### config.mk
export PLATFORM = asap7
export DESIGN_NAME = timer_controller
export DESIGN_NICKNAME = d
export VERILOG_FILES = /design/src/rtl/timer_controller.sv
export SDC_FILE = /design/constraint.sdc
export NUM_CORES = 1
export LEC_CHECK = 0
export ABC_AREA = 0
export BUFFER_PORTS_ARGS = -buffer_cell BUFx3_ASAP7_75t_R
export CORE_MARGIN = 1.2
export CORE_UTILIZATION = 34
export CORNER = TC
export CTS_BUF_LIST = BUFx8_ASAP7_75t_R BUFx16f_ASAP7_75t_R
export DETAILED_ROUTE_END_ITERATION = 8
export PLACE_DENSITY = 0.58
export SETUP_SLACK_MARGIN = 5.0
export SLEW_MARGIN = 30
export SYNTH_ARGS = -nofsm -noshare
export SYNTH_HDL_FRONTEND = slang
export SYNTH_SLANG_ARGS = --single-unit
### constraint.sdc
# times in ps, capacitances in fF
create_clock -name clockIn -period 370 [get_ports clockIn]
set_input_delay 37 -clock clockIn [delete_from_list [all_inputs] [get_ports clockIn]]
set_output_delay 37 -clock clockIn [all_outputs]
set_load 0.5 [all_outputs]
### src/rtl/timer_controller.sv
// timer_controller: countdown timer sequencer (IDLE/RUN/PAUSE/ALARM); TIMER_CTRL_DEBOUNCE_EN adds button debounce
module timer_controller #(
  parameter int TICK_HZ     = 100,
  parameter int BUZZ_TICKS  = 300,
  parameter int BLINK_TICKS = 50,
  parameter int DB_CYCLES   = 250000
) (
  input  logic        clockIn,
  input  logic        resetN,
  input  logic        tick,
  input  logic        toneClk,
  input  logic        button0,
  input  logic        button1,
  input  logic [9:0]  switches,
  output logic [19:0] value,
  output logic        running,
  output logic        expired,
  output logic        blink,
  output logic        buzzer
);
  localparam int AW = $clog2(BUZZ_TICKS + 1);
  localparam int BW = $clog2(BLINK_TICKS + 1);
  if (TICK_HZ < 1 || BUZZ_TICKS < 1 || BLINK_TICKS < 1 || DB_CYCLES < 1) begin : g_bad_param
    $error("timer_controller: all parameters must be >= 1");
  end
  typedef enum logic [1:0] {IDLE, RUN, PAUSE, ALARM} state_t;
  state_t state_q, state_d;
  logic [1:0] pins, lvl, press, prev_q, prev_d;
  logic [1:0][1:0] sync_q, sync_d;
  logic start, load;
  logic [19:0] value_q, value_d, preset;
  logic [AW-1:0] alarm_q, alarm_d;
  logic [BW-1:0] bcnt_q, bcnt_d;
  logic blink_q, blink_d, running_q, running_d, expired_q, expired_d;
  assign pins   = {button1, button0};
  assign press  = prev_q & ~lvl;
  assign start  = press[0];
  assign load   = press[1];
  assign preset = 20'(switches) * 20'(TICK_HZ);
  // two-flop synchronizers and previous-level capture for falling-edge detection
  always_comb begin
    for (int i = 0; i < 2; i++) sync_d[i] = {sync_q[i][0], pins[i]};
    prev_d = lvl;
  end
  // synchronizer and edge-detect registers; released (high) level after reset
  always_ff @(posedge clockIn) begin
    if (!resetN) begin
      sync_q <= '1;
      prev_q <= '1;
    end else begin
      sync_q <= sync_d;
      prev_q <= prev_d;
    end
  end
`ifdef TIMER_CTRL_DEBOUNCE_EN
  localparam int DW = $clog2(DB_CYCLES + 1);
  logic [1:0][DW-1:0] cnt_q, cnt_d;
  logic [1:0] db_q, db_d;
  assign lvl = db_q;
  // debounced level flips only after DB_CYCLES consecutive disagreeing samples
  always_comb begin
    cnt_d = cnt_q;
    db_d  = db_q;
    for (int i = 0; i < 2; i++) begin
      cnt_d[i] = (sync_q[i][1] == db_q[i]) ? '0 : cnt_q[i] + 1'b1;
      if (cnt_d[i] == DW'(DB_CYCLES)) begin
        cnt_d[i] = '0;
        db_d[i]  = ~db_q[i];
      end
    end
  end
  // debounce counters and debounced levels
  always_ff @(posedge clockIn) begin
    if (!resetN) begin
      cnt_q <= '0;
      db_q  <= '1;
    end else begin
      cnt_q <= cnt_d;
      db_q  <= db_d;
    end
  end
`else
  assign lvl = {sync_q[1][1], sync_q[0][1]};
`endif
  // next state, remaining time and alarm/blink sequencing; load beats start, expiry beats pause
  always_comb begin
    state_d = state_q;
    value_d = value_q;
    alarm_d = alarm_q;
    bcnt_d  = bcnt_q;
    blink_d = blink_q;
    case (state_q)
      IDLE: begin
        if (load) value_d = preset;
        else if (start && value_q != '0) state_d = RUN;
      end
      RUN: begin
        if (load) begin
          state_d = IDLE;
          value_d = preset;
        end else begin
          if (tick && value_q != '0) value_d = value_q - 1'b1;
          state_d = (tick && value_q == 20'd1) ? ALARM : start ? PAUSE : RUN;
        end
      end
      PAUSE: begin
        if (load) begin
          state_d = IDLE;
          value_d = preset;
        end else if (start) state_d = RUN;
      end
      ALARM: begin
        if (load) begin
          state_d = IDLE;
          value_d = preset;
        end else if (start) begin
          state_d = IDLE;
          value_d = '0;
        end else if (tick) begin
          alarm_d = alarm_q + 1'b1;
          bcnt_d  = (bcnt_q == BW'(BLINK_TICKS - 1)) ? '0 : bcnt_q + 1'b1;
          blink_d = (bcnt_q == BW'(BLINK_TICKS - 1)) ? ~blink_q : blink_q;
          if (alarm_q == AW'(BUZZ_TICKS - 1)) state_d = IDLE;
        end
      end
      default: state_d = IDLE;
    endcase
    if (state_d != ALARM || state_q != ALARM) begin
      alarm_d = '0;
      bcnt_d  = '0;
      blink_d = (state_d == ALARM);
    end
    running_d = (state_d == RUN);
    expired_d = (state_d == ALARM);
  end
  // state register
  always_ff @(posedge clockIn) begin
    if (!resetN) state_q <= IDLE;
    else state_q <= state_d;
  end
  // datapath and registered status outputs
  always_ff @(posedge clockIn) begin
    if (!resetN) begin
      value_q   <= '0;
      alarm_q   <= '0;
      bcnt_q    <= '0;
      blink_q   <= 1'b0;
      running_q <= 1'b0;
      expired_q <= 1'b0;
    end else begin
      value_q   <= value_d;
      alarm_q   <= alarm_d;
      bcnt_q    <= bcnt_d;
      blink_q   <= blink_d;
      running_q <= running_d;
      expired_q <= expired_d;
    end
  end
  assign value   = value_q;
  assign running = running_q;
  assign expired = expired_q;
  assign blink   = blink_q;
  assign buzzer  = toneClk & expired_q;
endmodule

==> impl_metrics.csv <==
group,metric,value,unit
route,vias_per_cell,6.938,
final_layout,syn2layout_area_growth,19.66,%
yosys,synthSimpleGateAreaFrac,0.2958,
clock_tree,cts_tree,"done",
route,drt_iter0_markers,153,
power,p_leak,60.32,nW
sta,setup_viol,0,
clock_tree,cts_made_buffers,5,
clock_tree,clkSlewWorstSetupHoldPaths,18,ps
placed_design,hpwlAfterDp,936.5,µm
grt,grt_pass1_vias,4023,
flow_run,drv_cap,0,
placed_design,port_buffers,39,
yosys,synthCells,457,
yosys,async_flop_share,0,
placed_design,gp_congestion,0.5751,
final_layout,antennaDiodeCount,0,
critical_path,startpoint_type,"register",
sta,period_needed,358.3,ps
critical_path,r2r-end,"value[15]$_SDFFE_PN0P_",
sta,worstMarginPinSlew,82.51,ps
route,dr_total_vias,4336,
power,p_switching,154.5,µW
final_layout,post_route_cells_drive_above_1_share,0.4409,
yosys,syn_nets,475,
yosys,synth_compound_area_frac,0.2675,
yosys,synth-main-ff-cell,"DFFHQNx1",
route,routed_wl,1.169,mm
floorplanning,core-area,155.6,µm²
critical_path,r2r_start,"value[9]$_SDFFE_PN0P_",
floorplanning,die_h,15.01,µm
clock_tree,cts_htree_levels,2,
critical_path,critPathKind,"reg -> reg",
power,clockPowerShare,0.212,
yosys,synth_commonest_cells,"INVx1, AND2x2, DFFHQNx1",
status,status,"completed",
hold_path,min_path_cells,3,
hold_path,hold_class,"in -> reg",
clock_tree,cts_hold_buf,0,
power,internal-power,335.3,µW
yosys,synth_top_area_frac,0.2481,
yosys,yosysUniqueCellTypes,37,
grt,overflow,0,
yosys,synth_fa_ha_area_frac,0.01969,
yosys,netlist_top_cells_area,"DFFHQNx1, AND2x2, XNOR2x2",
final_layout,nets,550,
clock_tree,clock_tree.root_cell,"BUFx8",
final_layout,multiInputGateArea,37.08,µm²
floorplanning,initial_core_util,0.3475,
route,drt-pass1-iter-count,4,
critical_path,rrSetupSlack,12,ps
yosys,synth_comb_area_leader,"simple AND/OR/NAND/NOR gates",
placed_design,dpl.cell_count,609,
yosys,yosysSeqAreaShare,0.2481,
yosys,synthXorXnorAreaFrac,0.09520,
floorplanning,die_area,225.3,µm²
clock_tree,cts.sinks,46,
critical_path,arrival,402,ps
hold_path,min_from,"button0",
floorplanning,boundaryPins,40,
grt,grt_max_degree,30,
sta,setup_tns,0,ps
sta,finClkSkew,2.920,ps
yosys,yosys.cell_count.top_type,"INVx1",
floorplanning,die_x,15.01,µm
final_layout,regArea,13.41,µm²
placed_design,pre_cts_ws,-4.761,ps
yosys,netlist_area,54.06,µm²
clock_tree,clk_path_buf_depth,2,
sta,slew_headroom,0.7422,
clock_tree,clk_latency,49,ps
critical_path,cp_max_fo,5,
yosys,ys_warn_count,1,
route,wl_m4,110,µm
sta,grt_setup_unrepaired,"yes",
sta,hold_violations,0,
power,power_density,7572,mW/mm²
sta,post-route-period-util,0.9684,
yosys,yosys_register_bits,46,
power,finalPower,489.9,µW
sta,drv_slew,0,
final_layout,final_cell_area,64.69,µm²
route,wl_m2,474,µm
power,switching_share,0.3153,
yosys,synth_largest_area_cell,"DFFHQNx1",
final_layout,fillers,795,
final_layout,fin_cells,625,
route,wl_per_cell,1.870,µm
critical_path,reg2reg_depth,9,
power,seqPwrFrac,0.338,
power,pwr-share-comb,0.451,
critical_path,crit_path_end_kind,"register",
yosys,avgSynthCellArea,0.1183,µm²
sta,max_clock_freq,2.791,GHz
route,drc,0,
critical_path,worst_ep_required_time,414,ps
route,wl_m3,558,µm
sta,layout_setup_ws,11.69,ps
hold_path,hold_end,"sync_d[1]$_SDFF_PN1_",
grt,grt_use_total,0.06156,
grt,grt_first_pass_wirelength,1.863,mm
power,ir_drop,0.002507,V
floorplanning,rows,46,
placed_design,placed_cell_area,62.50,µm²
route,antenna_left,0,
## metal layers
metal  share of wire  up-vias  track usage
M1                 -     1756            -
M2              0.41     2330       0.1500
M3              0.48      227       0.1230
M4             0.094       23      0.01265
M5             0.021        0      0.01211
M6                 0        0            0
M7                 0        -            0
## critical path: stages (launching register included)
cell      delay, ps
DFFHQNx1         55
AND4x1           37
AND5x2           48
AND5x2           38
AO21x1           23
AOI221x1         38
OA21x2           37
AND3x1           18
AO22x1           26
AO32x1           31
## repair_timing
action                     in CTS  in global routing
pin swaps                       1                  5
setup buffers                   5                  2
gates cloned                    1                  0
resized for setup               2                  0
setup endpoints to repair       6                  5
## metrics by stage
stage	hold slack [ps]	util
after floorplan	38.34	-
after global placement	46.10	0.4017
after detailed placement	46.97	0.4017
after CTS	1.684	0.4146
after global routing	0.04584	0.4158
final	1.898	0.4158
## registers in the layout, summed over array words and instances, names as in the netlist, 2 cells and up
| signal | count |
|---|---|
| value | 20 |
| alarm_q | 9 |
| bcnt_q | 6 |
| lvl | 2 |
| prev_q | 2 |
| state_q | 2 |
| sync_d | 2 |
## cells by family (layout without fill, tap and decap cells)
group,after synthesis,in the layout
adders and majority gates,7,7
DFF,46,46
and+or+nand+nor,175,175
buffers and inverters,75,151
AOI/OAI and AO/OA,122,122
xor gates and xnor gates,32,32
## power groups by stage
stage / Combinational (mW) / Sequential (mW) / Clock (mW)
after detailed placement: 0.213 / 0.171 / 0
after CTS: 0.220 / 0.166 / 0.105
after floorplan: 0.164 / 0.173 / 0
final: 0.221 / 0.165 / 0.104
after global routing: 0.230 / 0.166 / 0.109
after global placement: 0.211 / 0.171 / 0
## cell usage in the layout (no fill, tap or decap), types with 3 or more instances in the layout
master and n:
OAI21x1 15, AO32x1 12, INVx2 3, INVx1 50, OA211x2 15, AOI21x1 6, AND2x2 46, AO22x1 7
AND5x1 4, MAJx2 5, NAND2x1 34, OA21x2 16, AOI211x1 5, XOR2x2 6, OR3x1 15, XNOR2x2 25
DFFHQNx1 46, AO221x1 9, NOR2x1 5, AO21x1 29, OR5x1 4, AND3x1 36, BUFx8 6, OR2x2 12
AND4x1 11, BUFx3 89
## worst max path at each step
stage	cells after the start	start	to	slack [ps]
global placement	11	switches[1]	value[13]$_SDFFE_PN0P_	-2
detailed placement	9	value[14]$_SDFFE_PN0P_	value[12]$_SDFFE_PN0P_	-5
global route	9	value[11]$_SDFFE_PN0P_	value[15]$_SDFFE_PN0P_	3
finish	9	value[9]$_SDFFE_PN0P_	value[15]$_SDFFE_PN0P_	12
CTS	9	value[12]$_SDFFE_PN0P_	value[15]$_SDFFE_PN0P_	9
floorplan	10	state_q[0]$_SDFF_PN0_	alarm_q[8]$_SDFFE_PP0P_	-19
## final cells by class
type,count,area share
clock inverter,2,0.001578
clock buffer,6,0.01623
tap,92,0.04147
inverter,52,0.03651
timing repair buffer,91,0.1237
sequential,46,0.2073
multi-input combinational,336,0.5731
Note: power is estimated with default switching activity, not from simulation.
